[config.mk]
export PLATFORM = ihp-sg13g2
export DESIGN_NAME = func_seq_flat
export DESIGN_NICKNAME = d
export VERILOG_FILES = /design/src/rtl/func_seq_pkg.sv /design/src/rtl/func_seq_if.sv /design/src/rtl/func_seq_decode.sv /design/src/rtl/func_seq.sv /design/src/flat_wrapper.sv
export SDC_FILE = /design/constraint.sdc
export NUM_CORES = 1
export LEC_CHECK = 0
export ABC_AREA = 1
export BUFFER_PORTS_ARGS = -buffer_cell sg13g2_buf_2
export CORE_AREA = 20 20 83 86
export CTS_BUF_LIST = sg13g2_buf_4 sg13g2_buf_8
export CTS_CLUSTER_DIAMETER = 100
export DETAILED_ROUTE_END_ITERATION = 10
export DIE_AREA = 0 0 103 106
export SLEW_MARGIN = 30
export SYNTH_ARGS = -nofsm -noshare
export SYNTH_HDL_FRONTEND = slang
export SYNTH_SLANG_ARGS = --single-unit
[constraint.sdc]
create_clock -name clk -period 1.01 [get_ports clk]
set_input_delay 0.202 -clock clk [delete_from_list [all_inputs] [get_ports clk]]
set_output_delay 0.202 -clock clk [all_outputs]
set_load 0.05 [all_outputs]
[src/rtl/func_seq_pkg.sv]
// Shared types for the func_seq beat sequencer: function codes, beats,
// FSM states and the action strobe bundle.
package func_seq_pkg;

  localparam int FW = 3;

  typedef logic [FW-1:0] fcode_t;

  localparam fcode_t F_JMP  = 3'd0;
  localparam fcode_t F_JRP  = 3'd1;
  localparam fcode_t F_LDN  = 3'd2;
  localparam fcode_t F_STO  = 3'd3;
  localparam fcode_t F_SUB  = 3'd4;
  localparam fcode_t F_SUB2 = 3'd5;
  localparam fcode_t F_CMP  = 3'd6;
  localparam fcode_t F_STOP = 3'd7;

  typedef logic [1:0] beat_t;

  localparam beat_t B_SCAN1  = 2'd0;
  localparam beat_t B_SCAN2  = 2'd1;
  localparam beat_t B_DECODE = 2'd2;
  localparam beat_t B_ACTION = 2'd3;

  typedef enum logic [2:0] {
    S_IDLE,
    S_SCAN1,
    S_SCAN2,
    S_DECODE,
    S_ACTION
  } state_t;

  typedef struct packed {
    logic ci_load;
    logic ci_add;
    logic acc_ldn;
    logic acc_sub;
    logic st_write;
    logic ci_inc;
  } act_t;

  function automatic beat_t beat_of(state_t s);
    beat_t b;
    b = B_SCAN1;
    unique case (s)
      S_SCAN2:  b = B_SCAN2;
      S_DECODE: b = B_DECODE;
      S_ACTION: b = B_ACTION;
      default:  b = B_SCAN1;
    endcase
    return b;
  endfunction

endpackage

[src/rtl/func_seq_if.sv]
// Staticisor rails, run/key inputs and strobe outputs of func_seq.
// kcc exists only when SINGLE_STEP_EN is defined.
interface func_seq_if #(
  parameter int W = 3
);

  logic [0:W-1] i1;
  logic [0:W-1] i0;
  logic         run;
  logic         acc_neg;
`ifdef SINGLE_STEP_EN
  logic         kcc;
`endif
  logic [1:0]   beat;
  logic         ci_inc;
  logic         pi_load;
  logic         ci_load;
  logic         ci_add;
  logic         acc_ldn;
  logic         acc_sub;
  logic         st_write;
  logic         halt;
  logic         rail_err;

  modport master (
`ifdef SINGLE_STEP_EN
    output kcc,
`endif
    output i1, i0, run, acc_neg,
    input  beat, ci_inc, pi_load, ci_load, ci_add,
    input  acc_ldn, acc_sub, st_write, halt, rail_err
  );

  modport slave (
`ifdef SINGLE_STEP_EN
    input  kcc,
`endif
    input  i1, i0, run, acc_neg,
    output beat, ci_inc, pi_load, ci_load, ci_add,
    output acc_ldn, acc_sub, st_write, halt, rail_err
  );

endinterface

[src/rtl/func_seq_decode.sv]
// Combinational map from function code and accumulator sign to the
// one-hot ACTION strobes.
module func_decode
  import func_seq_pkg::*;
(
  input  fcode_t f,
  input  logic   acc_neg,
  output act_t   act
);

  always_comb begin
    act = '0;
    unique case (1'b1)
      (f == F_JMP):  act.ci_load  = 1'b1;
      (f == F_JRP):  act.ci_add   = 1'b1;
      (f == F_LDN):  act.acc_ldn  = 1'b1;
      (f == F_STO):  act.st_write = 1'b1;
      (f == F_SUB),
      (f == F_SUB2): act.acc_sub  = 1'b1;
      (f == F_CMP):  act.ci_inc   = acc_neg;
      default: ;
    endcase
  end

endmodule

[src/rtl/func_seq.sv]
// Four-beat instruction sequencer (SCAN1/SCAN2/DECODE/ACTION).
// Optional single-step key under SINGLE_STEP_EN.
module func_seq
  import func_seq_pkg::*;
#(
  parameter int INSTR_F_BITS = 3
) (
  input logic       clk,
  input logic       rst,
  func_seq_if.slave bus
);

  state_t state;
  state_t nxt;
  beat_t  beat_q;
  beat_t  beat_d;
  fcode_t f_q;
  fcode_t f_in;
  logic   run_q;
  logic   err_q;
  logic   rail_bad;
  logic   run_rise;
  logic   kcc_rise;
  logic   step_q;
  act_t   dec;
  act_t   act;

  // Rails are indexed [0:N-1] with bit 0 as the code LSB.
  always_comb begin
    f_in     = '0;
    rail_bad = 1'b0;
    for (int k = 0; k < INSTR_F_BITS; k++) begin
      f_in[k]  = bus.i1[k];
      rail_bad = rail_bad | (bus.i1[k] == bus.i0[k]);
    end
  end

  assign run_rise = bus.run & ~run_q;

`ifdef SINGLE_STEP_EN
  logic kcc_q;
  logic step_d;

  assign kcc_rise = bus.kcc & ~kcc_q;

  always_ff @(posedge clk or posedge rst) begin
    if (rst) begin
      kcc_q  <= 1'b1;
      step_q <= 1'b0;
    end else begin
      kcc_q  <= bus.kcc;
      step_q <= step_d;
    end
  end

  always_comb begin
    step_d = step_q;
    if (state == S_IDLE && !err_q) begin
      if (run_rise)      step_d = 1'b0;
      else if (kcc_rise) step_d = 1'b1;
    end
  end
`else
  assign kcc_rise = 1'b0;
  assign step_q   = 1'b0;
`endif

  always_comb begin
    nxt = state;
    unique case (state)
      S_IDLE:
        if (!err_q && (run_rise || kcc_rise))
          nxt = S_SCAN1;
      S_SCAN1:  nxt = S_SCAN2;
      S_SCAN2:  nxt = S_DECODE;
      S_DECODE: nxt = rail_bad ? S_IDLE : S_ACTION;
      S_ACTION:
        if (f_q == F_STOP || !bus.run || step_q)
          nxt = S_IDLE;
        else
          nxt = S_SCAN1;
      default:  nxt = S_IDLE;
    endcase
  end

  // beat keeps its last value while idle.
  assign beat_d = (nxt == S_IDLE) ? beat_q : beat_of(nxt);

  always_ff @(posedge clk or posedge rst) begin
    if (rst) begin
      state  <= S_IDLE;
      beat_q <= B_SCAN1;
      f_q    <= '0;
      run_q  <= 1'b1;
      err_q  <= 1'b0;
    end else begin
      state  <= nxt;
      beat_q <= beat_d;
      run_q  <= bus.run;
      if (state == S_DECODE) begin
        f_q <= f_in;
        if (rail_bad) err_q <= 1'b1;
      end
    end
  end

  func_decode u_dec (
    .f       (f_q),
    .acc_neg (bus.acc_neg),
    .act     (dec)
  );

  assign act = (state == S_ACTION) ? dec : '0;

  assign bus.beat     = beat_q;
  assign bus.ci_inc   = (state == S_SCAN1) | act.ci_inc;
  assign bus.pi_load  = (state == S_SCAN2);
  assign bus.ci_load  = act.ci_load;
  assign bus.ci_add   = act.ci_add;
  assign bus.acc_ldn  = act.acc_ldn;
  assign bus.acc_sub  = act.acc_sub;
  assign bus.st_write = act.st_write;
  assign bus.halt     = (state == S_IDLE);
  assign bus.rail_err = err_q;

endmodule

[src/flat_wrapper.sv]
// flat-port wrapper written by rule: the top's interface ports become plain ports
module func_seq_flat import func_seq_pkg::*;
#(
  parameter int INSTR_F_BITS = 3
)
  (clk, rst, bus_i1, bus_i0, bus_run, bus_acc_neg, bus_beat, bus_ci_inc, bus_pi_load, bus_ci_load, bus_ci_add, bus_acc_ldn, bus_acc_sub, bus_st_write, bus_halt, bus_rail_err);
  func_seq_if #(.W(3)) bus_i ();
  input logic clk;
  input logic rst;
  input wire logic [$bits(bus_i.i1)-1:0] bus_i1;
  input wire logic [$bits(bus_i.i0)-1:0] bus_i0;
  input wire logic [$bits(bus_i.run)-1:0] bus_run;
  input wire logic [$bits(bus_i.acc_neg)-1:0] bus_acc_neg;
  output wire logic [$bits(bus_i.beat)-1:0] bus_beat;
  output wire logic [$bits(bus_i.ci_inc)-1:0] bus_ci_inc;
  output wire logic [$bits(bus_i.pi_load)-1:0] bus_pi_load;
  output wire logic [$bits(bus_i.ci_load)-1:0] bus_ci_load;
  output wire logic [$bits(bus_i.ci_add)-1:0] bus_ci_add;
  output wire logic [$bits(bus_i.acc_ldn)-1:0] bus_acc_ldn;
  output wire logic [$bits(bus_i.acc_sub)-1:0] bus_acc_sub;
  output wire logic [$bits(bus_i.st_write)-1:0] bus_st_write;
  output wire logic [$bits(bus_i.halt)-1:0] bus_halt;
  output wire logic [$bits(bus_i.rail_err)-1:0] bus_rail_err;
  assign bus_i.i1 = bus_i1;
  assign bus_i.i0 = bus_i0;
  assign bus_i.run = bus_run;
  assign bus_i.acc_neg = bus_acc_neg;
  assign bus_beat = bus_i.beat;
  assign bus_ci_inc = bus_i.ci_inc;
  assign bus_pi_load = bus_i.pi_load;
  assign bus_ci_load = bus_i.ci_load;
  assign bus_ci_add = bus_i.ci_add;
  assign bus_acc_ldn = bus_i.acc_ldn;
  assign bus_acc_sub = bus_i.acc_sub;
  assign bus_st_write = bus_i.st_write;
  assign bus_halt = bus_i.halt;
  assign bus_rail_err = bus_i.rail_err;
  func_seq #(.INSTR_F_BITS(INSTR_F_BITS)) u_core (.clk(clk), .rst(rst), .bus(bus_i));
endmodule
==> results of run 1 <==
==> per-layer routing <==
| metal | track usage | vias to the layer above |
|---|---|---|
| Metal5 | 0 | - |
| Metal1 | - | 272 |
| Metal3 | 0.0458 | 0 |
| Metal2 | 0.0699 | 209 |
| Metal4 | 0 | 0 |
==> how the worst max path moves through the flow <==
stage               slack (ns)  cells after the start         end
floorplan                -0.04                      4  bus_ci_inc
global placement          0.07                      4  bus_ci_add
detailed placement        0.05                      4  bus_ci_add
CTS                      -0.07                      5  bus_ci_add
global route             -0.15                      5  bus_ci_add
finish                   -0.09                      5  bus_ci_add
==> stage by stage <==
| stage | setup TNS [ns] | area (um^2) | utilization | setup WS (ns) | total power, uW |
|---|---|---|---|---|---|
| 3_5_place_dp | 0 | 1230 | 0.325 | 0.0483 | 1420 |
| 6_report | -0.354 | 1400 | 0.372 | -0.0854 | 1670 |
| 3_3_place_gp | 0 | 1230 | 0.325 | 0.0742 | 1410 |
| 4_1_cts | -0.346 | 1400 | 0.370 | -0.0702 | 1680 |
| 2_1_floorplan | -0.0728 | 1010 | - | -0.0403 | 1240 |
| 5_1_grt | -0.803 | 1400 | 0.372 | -0.152 | 1760 |
==> area by class of cell <==
class                           instances  area, um^2
Clock buffer                            3        43.5
Multi-Input combinational cell         40         448
Timing Repair Buffer                   29         332
Clock inverter                          1        5.44
Sequential cell                        10         495
Fill cell                             263        2370
Inverter                               11        78.0
==> cell usage in the layout, fill, tap and decap left out <==
cell type and count:
sg13g2_xor2_1 3, sg13g2_inv_1 8, sg13g2_nand2_1 11, sg13g2_buf_8 5
sg13g2_dfrbpq_2 3, sg13g2_o21ai_1 3, sg13g2_a21o_1 1, sg13g2_dfrbpq_1 7
sg13g2_nor3_1 1, sg13g2_buf_4 5, sg13g2_buf_1 8, sg13g2_buf_2 14
sg13g2_nor3_2 4, sg13g2_inv_2 1, sg13g2_inv_4 3, sg13g2_nor4_2 4
sg13g2_nor2b_2 1, sg13g2_nor2_1 5, sg13g2_mux2_2 1, sg13g2_nor2b_1 1
sg13g2_nand3_1 5
==> power breakdown <==
part | switching [uW] | internal (uW)
sequential | 112 | 736
combinational | 381 | 246
clock | 85.2 | 112
total | 578 | 1090
==> state kept, by name, indices dropped and copies added (netlist names) <==
register             cells
u_core.f_q               3
u_core.state             3
u_core.bus.beat          2
u_core.bus.rail_err      1
u_core.run_q             1
==> cell families after synthesis <==
| kind of cell | synth area share |
|---|---|
| AOI/OAI and AO/OA | 0.0423 |
| muxes | 0.0212 |
| xor gates and xnor gates | 0.0462 |
| and+or+nand+nor | 0.296 |
| buffers and inverters | 0.0750 |
| DFF | 0.519 |
==> cells in the mapped netlist (all sizes together) <==
cell type / count
nor3: 5
dfrbpq: 10
nor2b: 2
xor2: 3
nor4: 4
a21o: 1
inv: 11
mux2: 1
nand3: 5
o21ai: 3
nor2: 5
nand2: 11
==> critical path, stage by stage, from the launching register on <==
cell	delay, ns
sg13g2_dfrbpq_2	0.20
sg13g2_inv_4	0.03
sg13g2_nor3_2	0.12
sg13g2_inv_2	0.09
sg13g2_nor4_2	0.15
sg13g2_buf_8	0.14
==> timing repair <==
item / CTS / global route
pin swaps: 3 / 0
setup buffers: 4 / 0
gates resized for setup: 13 / 3
endpoints found under the setup margin: 7 / 12
==> parameters.txt, run 1 <==
Parameter                              Value

CTS
  Number of buffers created by CTS ... 3
  Worst skew pair latency ... 0.17 ns
  Level count of the clock H-tree ... 1
  Master cell of the clock root buffer ... sg13g2_buf_4
  Clock buffer depth ... 2
  Clock-pin slew reported for the worst setup and hold paths after clock tree synthesis ... 0.04 ns
  Clock tree from TritonCTS ... done
  Number of clock sinks ... 10
  Post-CTS Hold Buffers ... 0

Drt
  Initial drt markers ... 10
  Metal3 wire len ... 998 um
  Detail Route Metal4 WL ... 0 um
  Metal2 routed wirelength after detailed routing ... 1070 um
  DRC violations left ... 0
  Top layer in use ... Metal3
  Routed wire per std cell ... 22.0 um
  Number of optimization iterations in the first detailed-route pass ... 2
  Vias after detailed routing ... 481
  Avg Vias per Cell ... 5.12
  Antenna violation net count after detailed routing ... 0
  Total length of routed wires ... 2070 um

Timing
  Worst hold margin ... 0.146 ns
  Final Worst Setup Slack ... -0.0854 ns
  Clock skew after layout ... 0.00323 ns
  Final Slew Violations ... 0
  Pins over their fanout limit ... 0
  Worst slew pin tran ... 0.233 ns
  Worst-case headroom to the max-slew limit ... 0.907
  Setup violators final ... 6
  Min cycle time layout ... 1.10 ns
  Number of hold violations in the final report ... 0
  Upper clock frequency limit ... 0.913 GHz
  Setup repair after global routing missed its margin ... yes
  Period utilization ... 1.08

Critical path
  R2r startpoint ... u_core.state[2]
  Worst EP arrival ... 0.89 ns
  Capturing element type of the critical path ... output port
  Reg-to-reg critical path endpoint ... u_core.bus.beat[0]
  Startpoint kind of the worst setup timing path ... flip-flop
  Launch point of the worst path ... u_core.state[2]
  Endpoint required time on the critical path ... 0.81 ns
  Largest fanout of any net on the critical path ... 4
  Worst R2R Setup Slack ... 0.11 ns
  Depth of the worst register-to-register path ... 5
  Start-to-end type of the worst setup path ... reg -> out

GRT
  Vias in the first global route ... 532
  Total track usage ... 0.0280
  Pin count of the biggest net entering global routing ... 9
  Initial antenna violation count ... 0
  First-pass GRT wire length ... 3360 um
  Final global-route overflow total ... 0

Logic synthesis
  Synth unique cells ... 15
  Top cells by area, synth ... sg13g2_dfrbpq_1 (52%), sg13g2_nand2_1 (8.5%), sg13g2_inv_1 (5.2%)
  Per-instance average area after synthesis ... 15.5 um^2
  Synth Register Bits ... 10
  Fraction of the yosys area taken by sequential cells ... 0.519
  Share of Yosys cell area claimed by the top area cell type ... 0.519
  Netlist area before placement ... 943 um^2
  Syn. warnings ... 1
  Cells after synthesis ... 61
  Nets in the synthesized netlist ... 71
  Cell type with the highest aggregate area in the netlist ... sg13g2_dfrbpq_1

Placed design
  Sum of net half-perimeters after detailed placement ... 1690 um
  Post-placement cell count ... 86
  Quantity of I/O buffers inserted on ports ... 20
  GP Congestion ... 0.567

Pwr
  Pleak ... 0.154 uW
  Worst voltage drop across the vdd grid ... 6560 uV
  Areal power density over the cells ... 1190 nW/um^2

Floorplanning
  Tap Cells ... 0
  Cell row count ... 16
  Die Width ... 103 um
  Initial core utilization ... 0.250
  Core area ... 3770 um^2
  Height of the die ... 106 um
  Die Area ... 10900 um^2
  Number of top-level pins ... 21

Flow run
  Maximum Capacitance Violations ... 0

Layout
  Number of nets in the final layout ... 105
  Number of diodes added for antenna fixing ... 0
  Number of standard cells in the final layout excluding fillers ... 94
  Area delta synth->final ... 48.7%
  Share of cells above drive strength 1 ... 0.436

Hold path
  Hold depth ... 2
  Worst Hold Class ... in -> reg
  Hold_sp ... bus_run
  Worst hold endpoint ... u_core.run_q

Run status
  Result of the run ... finished with violations
  Failing checks ... setup timing
No activity file was read; power rests on OpenSTA's default activity.
==> run 2: changes to the inputs <==
--- a/config.mk
+++ b/config.mk
@@ -7,11 +7,11 @@
 export LEC_CHECK = 0
 export ABC_AREA = 1
 export BUFFER_PORTS_ARGS = -buffer_cell sg13g2_buf_2
-export CORE_AREA = 20 20 83 86
+export CORE_MARGIN = 20
+export CORE_UTILIZATION = 23
 export CTS_BUF_LIST = sg13g2_buf_4 sg13g2_buf_8
 export CTS_CLUSTER_DIAMETER = 100
 export DETAILED_ROUTE_END_ITERATION = 10
-export DIE_AREA = 0 0 103 106
 export SLEW_MARGIN = 30
 export SYNTH_ARGS = -nofsm -noshare
 export SYNTH_HDL_FRONTEND = slang
==> parameters.txt, run 2 (same netlist as run 1, synthesis figures left out) <==
Parameter                              Value

Run status
  Result of the run ... finished with violations
  Failing checks ... setup timing

Critical path
  Launch point of the worst path ... u_core.state[2]
  Worst EP arrival ... 0.89 ns (about the same)
  Reg-to-reg critical path endpoint ... u_core.bus.beat[0]
  Slowest stage delay, CP ... 0.19 ns (about the same)
  Capturing instance or port of the critical path ... bus_ci_load
  R2r startpoint ... u_core.state[2]
  Number of buffer and inverter instances along the worst setup path ... 3 (unchanged)
  Cells traversed along the worst timing path ... inv_2 -> nor3_2 -> inv_2 -> nor4_2 -> buf_8
  Slowest stage cell on the critical path ... sg13g2_dfrbpq_2
  Total stage count of the critical path ... 5 (unchanged)
  Capturing element type of the critical path ... output port
  Endpoint required time on the critical path ... 0.81 ns (about the same)
  Largest fanout of any net on the critical path ... 4 (unchanged)
  Startpoint kind of the worst setup timing path ... flip-flop
  Worst R2R Setup Slack ... 0.15 ns (+0.04 ns)
  Start-to-end type of the worst setup path ... reg -> out
  Crit-path leading delay family ... simple AND/OR/NAND/NOR gates
  Critical path's most frequent cell ... sg13g2_inv_2
  Depth of the worst register-to-register path ... 6 (+1)

Floorplanning
  Die Width ... 104 um (+1.0%)
  Cell row count ... 16 (unchanged)
  Height of the die ... 104 um (-1.8%)
  Number of top-level pins ... 21 (unchanged)
  Initial core utilization ... 0.244 (-0.00564)
  Core area ... 3860 um^2 (+2.3%)
  Tap Cells ... 0 (unchanged)
  Die Area ... 10800 um^2 (-0.85%)

Pwr
  Areal power density over the cells ... 1200 nW/um^2 (+0.70%)
  Worst voltage drop across the vdd grid ... 6870 uV (+4.7%)
  Pleak ... 0.161 uW (+4.7%)

GRT
  Initial antenna violation count ... 0 (unchanged)
  Pin count of the biggest net entering global routing ... 8 (-1)
  Total track usage ... 0.0274 (-0.000635)
  Final global-route overflow total ... 0 (unchanged)
  Vias in the first global route ... 492 (-7.5%)
  First-pass GRT wire length ... 3150 um (-6.0%)

Layout
  Number of nets in the final layout ... 106 (+0.95%)
  Area delta synth->final ... 51.9%
  Number of standard cells in the final layout excluding fillers ... 95 (+1.1%)
  Most frequent standard cell in the layout excluding fill and tap cells ... sg13g2_buf_2
  Post-route cell area ... 1430 um^2 (+2.2%)
  Number of diodes added for antenna fixing ... 0 (unchanged)
  Post-layout util ... 0.371 (-0.000394)
  Share of cells above drive strength 1 ... 0.474 (+0.0375)
  Commonest cells after routing, fill and taps aside ... sg13g2_buf_2 (15), sg13g2_nand2_1 (11), sg13g2_inv_1 (7), sg13g2_buf_1 (7), sg13g2_dfrbpq_1 (7)

CTS
  Clock tree from TritonCTS ... done
  Clock buffer depth ... 2 (unchanged)
  Clock-pin slew reported for the worst setup and hold paths after clock tree synthesis ... 0.04 ns (about the same)
  Post-CTS Hold Buffers ... 0 (unchanged)
  Master cell of the clock root buffer ... sg13g2_buf_4
  Number of clock sinks ... 10 (unchanged)
  Number of buffers created by CTS ... 3 (unchanged)
  Level count of the clock H-tree ... 1 (unchanged)
  Worst skew pair latency ... 0.16 ns (about the same)

Timing
  Worst slew pin tran ... 0.181 ns (-0.0519 ns)
  Pins over their fanout limit ... 0 (unchanged)
  Min cycle time layout ... 1.09 ns (-0.00147 ns)
  Number of hold violations in the final report ... 0 (unchanged)
  Upper clock frequency limit ... 0.914 GHz (+0.13%)
  Final total negative setup slack ... -0.429 ns (-0.0742 ns)
  Period utilization ... 1.08 (-0.00145)
  Final Worst Setup Slack ... -0.0840 ns (+0.00147 ns)
  Setup repair after global routing missed its margin ... yes
  Clock skew after layout ... 0.000384 ns (-0.00284 ns)
  Worst-case headroom to the max-slew limit ... 0.928 (+0.0207)
  Setup violators final ... 6 (unchanged)
  Final Slew Violations ... 0 (unchanged)

Placed design
  Area of placed instances ... 1230 um^2 (+0.15%)
  Quantity of I/O buffers inserted on ports ... 20 (unchanged)
  GP Congestion ... 0.526 (-7.3%)
  Sum of net half-perimeters after detailed placement ... 1630 um (-3.7%)
  Post-placement cell count ... 86 (unchanged)

Drt
  Detail Route Metal4 WL ... 110 um (+110 um)
  Metal2 routed wirelength after detailed routing ... 1140 um (+6.8%)
  Vias after detailed routing ... 512 (+6.4%)
  Total length of routed wires ... 2130 um (+3.0%)
  Metal3 wire len ... 877 um (-12%)
  DRC violations left ... 0 (unchanged)
  Avg Vias per Cell ... 5.39 (+5.3%)
  Number of optimization iterations in the first detailed-route pass ... 4 (+2)
  Antenna violation net count after detailed routing ... 0 (unchanged)
  Initial drt markers ... 43 (+33)
  Routed wire per std cell ... 22.4 um (+1.9%)

Hold path
  Worst Hold Class ... in -> reg

Flow run
  Maximum Capacitance Violations ... 0 (unchanged)
-- run 2: what timing repair did --
item | 4_1_cts | 5_1_grt
setup endpoints to repair | 7 | 8
pin swaps | 3 | 2
resized for setup | 13 | 6
setup buffers | 4 | 1
-- run 2: layout make-up --
class,count,area (um^2)
clock buffer,3,43.5
fill,251,2430
multi-input combinational,40,455
sequential,10,495
timing repair buffer,30,357
inverter,11,76.2
clock inverter,1,5.44
-- run 2: worst min-delay path by stage --
stage	start	endpoint	depth (start not counted)
detailed placement	u_core.bus.beat[0]	u_core.bus.beat[0]	2
global placement	u_core.bus.beat[0]	u_core.bus.beat[0]	2
finish	bus_run	u_core.run_q	2
floorplan	bus_run	u_core.run_q	1
CTS	bus_run	u_core.run_q	2
global route	bus_run	u_core.run_q	2
-- run 2: report_power, final --
part           switching [uW]  total [uW]  internal, uW
sequential                105         842           736
clock                    81.2         193           112
combinational             415         687           272
-- run 2: stage by stage --
stage | power (uW) | setup slack, ns | hold slack (ns)
2_1_floorplan | 1240 | -0.0403 | 0.253
3_3_place_gp | 1410 | 0.0715 | 0.287
3_5_place_dp | 1420 | 0.0592 | 0.294
4_1_cts | 1690 | -0.0733 | 0.146
5_1_grt | 1800 | -0.153 | 0.150
6_report | 1720 | -0.0840 | 0.148
-- run 2: metal layers --
| metal | vias to the layer above | share of wire | global-route usage |
|---|---|---|---|
| Metal5 | - | 0 | 0 |
| Metal4 | 0 | 0.052 | 0.00182 |
| Metal3 | 12 | 0.41 | 0.0377 |
| Metal2 | 227 | 0.54 | 0.0756 |
| Metal1 | 273 | - | - |
==> run 3: changes to the inputs <==
--- a/config.mk
+++ b/config.mk
@@ -12,6 +12,7 @@
 export CTS_BUF_LIST = sg13g2_buf_4 sg13g2_buf_8
 export CTS_CLUSTER_DIAMETER = 100
 export DETAILED_ROUTE_END_ITERATION = 10
+export MAX_ROUTING_LAYER = Metal4
 export SLEW_MARGIN = 30
 export SYNTH_ARGS = -nofsm -noshare
 export SYNTH_HDL_FRONTEND = slang
==> parameters.txt, run 3 (same netlist as run 1, synthesis figures left out) <==
Parameter                              Value

Layout
  Number of diodes added for antenna fixing ... 0 (unchanged)
  Number of nets in the final layout ... 106 (unchanged)
  Most frequent standard cell in the layout excluding fill and tap cells ... sg13g2_buf_2
  Post-layout util ... 0.371 (unchanged)
  Area delta synth->final ... 51.9% (unchanged)
  Commonest cells after routing, fill and taps aside ... sg13g2_buf_2 (15), sg13g2_nand2_1 (11), sg13g2_inv_1 (7), sg13g2_buf_1 (7), sg13g2_dfrbpq_1 (7)
  Share of cells above drive strength 1 ... 0.474 (unchanged)
  # fillers ... 251 (unchanged)
  Area of the multi-input gates ... 455 um^2 (unchanged)
  Storage cell area ... 495 um^2 (unchanged)

GRT
  Initial antenna violation count ... 0 (unchanged)
  Pin count of the biggest net entering global routing ... 8 (unchanged)
  Metal2 usage in global routing ... 0.0765 (+0.000911)
  First-pass GRT wire length ... 3180 um (+0.70%)
  Most Crowded Layer GR ... Metal2
  Global-route Metal4 utilization ... 0.00182 (unchanged)
  GRT Metal3 Usage ... 0.0373 (-0.000336)
  Final global-route overflow total ... 0 (unchanged)
  Vias in the first global route ... 494 (+0.41%)
  Total track usage ... 0.0384 (+0.0110)

Hold path
  Hold_sp ... bus_run
  Worst Hold Class ... in -> reg
  Worst hold endpoint ... u_core.run_q
  Hold depth ... 2 (unchanged)

Floorplanning
  Height of the die ... 104 um (unchanged)
  Initial core utilization ... 0.244 (unchanged)
  Core area ... 3860 um^2 (unchanged)
  Die Area ... 10800 um^2 (unchanged)
  Die Width ... 104 um (unchanged)
  Tap Cells ... 0 (unchanged)
  Number of top-level pins ... 21 (unchanged)
  Cell row count ... 16 (unchanged)

CTS
  Worst skew pair latency ... 0.16 ns (about the same)
  Master cell of the clock root buffer ... sg13g2_buf_4
  Clock buffer depth ... 2 (unchanged)
  Number of buffers created by CTS ... 3 (unchanged)
  Clock-pin slew reported for the worst setup and hold paths after clock tree synthesis ... 0.04 ns (about the same)
  Level count of the clock H-tree ... 1 (unchanged)
  Clock tree from TritonCTS ... done
  Number of clock sinks ... 10 (unchanged)

Drt
  Avg Vias per Cell ... 5.34 (-0.98%)
  Routed wire per std cell ... 22.5 um (+0.19%)
  Number of optimization iterations in the first detailed-route pass ... 4 (unchanged)
  Detail Route Metal4 WL ... 56 um (-49%)
  Metal2 routed wirelength after detailed routing ... 1220 um (+6.4%)
  Vias after detailed routing ... 507 (-0.98%)
  Total length of routed wires ... 2130 um (+0.19%)
  Metal3 wire len ... 862 um (-1.7%)
  Initial drt markers ... 37 (-14%)
  Antenna violation net count after detailed routing ... 0 (unchanged)
  DRC violations left ... 0 (unchanged)

Critical path
  Cells traversed along the worst timing path ... inv_2 -> nor3_2 -> nand2_1 -> o21ai_1 -> buf_4
  Worst R2R Setup Slack ... 0.14 ns (about the same)
  Slowest stage cell on the critical path ... sg13g2_dfrbpq_2
  Start-to-end type of the worst setup path ... reg -> out
  Largest fanout of any net on the critical path ... 3 (-1)
  Depth of the worst register-to-register path ... 6 (unchanged)
  Worst EP arrival ... 0.89 ns (about the same)
  Capturing element type of the critical path ... output port
  R2r startpoint ... u_core.state[2]
  Endpoint required time on the critical path ... 0.81 ns (about the same)
  Launch point of the worst path ... u_core.state[2]
  Reg-to-reg critical path endpoint ... u_core.bus.beat[0]
  Slowest stage delay, CP ... 0.19 ns (about the same)
  Startpoint kind of the worst setup timing path ... flip-flop

Timing
  Min cycle time layout ... 1.10 ns (+0.00111 ns)
  Worst-case headroom to the max-slew limit ... 0.929 (+0.00121)
  Number of hold violations in the final report ... 0 (unchanged)
  Upper clock frequency limit ... 0.913 GHz (-0.10%)
  Worst slew pin tran ... 0.178 ns (-0.00302 ns)
  Clock skew after layout ... 0.000560 ns (+0.000176 ns)
  Final Worst Setup Slack ... -0.0851 ns (-0.00111 ns)
  Period utilization ... 1.08 (+0.00110)
  Setup violators final ... 6 (unchanged)
  Setup repair after global routing missed its margin ... yes
  Pins over their fanout limit ... 0 (unchanged)
  Final Slew Violations ... 0 (unchanged)

Pwr
  Switching portion of total power ... 0.351 (+0.00164)
  Internal power ... 1120 uW (about the same)
  Pwr Total ... 1730 uW (+0.25%)
  Sequential share of power ... 0.487 (-0.002)
  Psw ... 606 uW (+0.72%)
  Logic gate share of total power ... 0.400 (about the same)
  Worst voltage drop across the vdd grid ... 6860 uV (about the same)
  Areal power density over the cells ... 1200 nW/um^2 (+0.25%)
  Clk network pwr share ... 0.112 (about the same)
  Pleak ... 0.161 uW (unchanged)

Placed design
  Quantity of I/O buffers inserted on ports ... 20 (unchanged)
  Sum of net half-perimeters after detailed placement ... 1630 um (unchanged)
  Setup slack at placement ... 0.0592 ns (unchanged)
  GP Congestion ... 0.651 (+24%)

Run status
  Result of the run ... finished with violations
  Failing checks ... setup timing

Flow run
  Maximum Capacitance Violations ... 0 (unchanged)
-- run 3: through the flow --
step           setup TNS, ns  hold WS, ns  cells  cell area [um^2]
2_1_floorplan        -0.0728        0.253     61              1010
3_3_place_gp               0        0.287     86              1230
3_5_place_dp               0        0.294     86              1230
4_1_cts               -0.352        0.146     94              1400
5_1_grt               -0.746        0.150     95              1430
6_report              -0.436        0.149     95              1430
-- run 3: layout make-up --
class                      count  area share
multi-input combinational     40       0.318
clock buffer                   3      0.0304
clock inverter                 1     0.00380
sequential                    10       0.346
inverter                      11      0.0532
timing repair buffer          30       0.249
-- run 3: power by group through the flow --
stage               combinational (uW)  sequential, uW  clock, uW
floorplan                          333             908          0
global placement                   572             839          0
detailed placement                 578             844          0
CTS                                662             829        197
global route                       739             854        212
finish                             691             841        194
-- run 3: worst max path at each step --
stage | endpoint | slack (ns) | cells past startpoint
CTS | bus_ci_inc | -0.07 | 5
detailed placement | bus_ci_add | 0.06 | 4
finish | bus_ci_inc | -0.09 | 5
global route | bus_ci_inc | -0.15 | 5
global placement | bus_ci_inc | 0.07 | 5
floorplan | bus_ci_inc | -0.04 | 4
-- run 3: metal layers --
layer,up-vias,share of wire
Metal5,-,0
Metal4,0,0.026
Metal2,226,0.57
Metal1,273,-
Metal3,8,0.40
-- run 3: what timing repair did --
item,CTS,global route
pin swaps,3,2
cloned,0,0
endpoints found under the setup margin,7,8
hold buffers,0,0
setup buffers,4,1
resized for setup,13,6
-- run 3: critical path: cells and delay by family (launching register included) --
kind	cells	cell delay [ns]
buffers and inverters	2	0.19
flip-flops	1	0.19
AO/OA/AOI/OAI	1	0.11
AND/OR/NAND/NOR	2	0.24
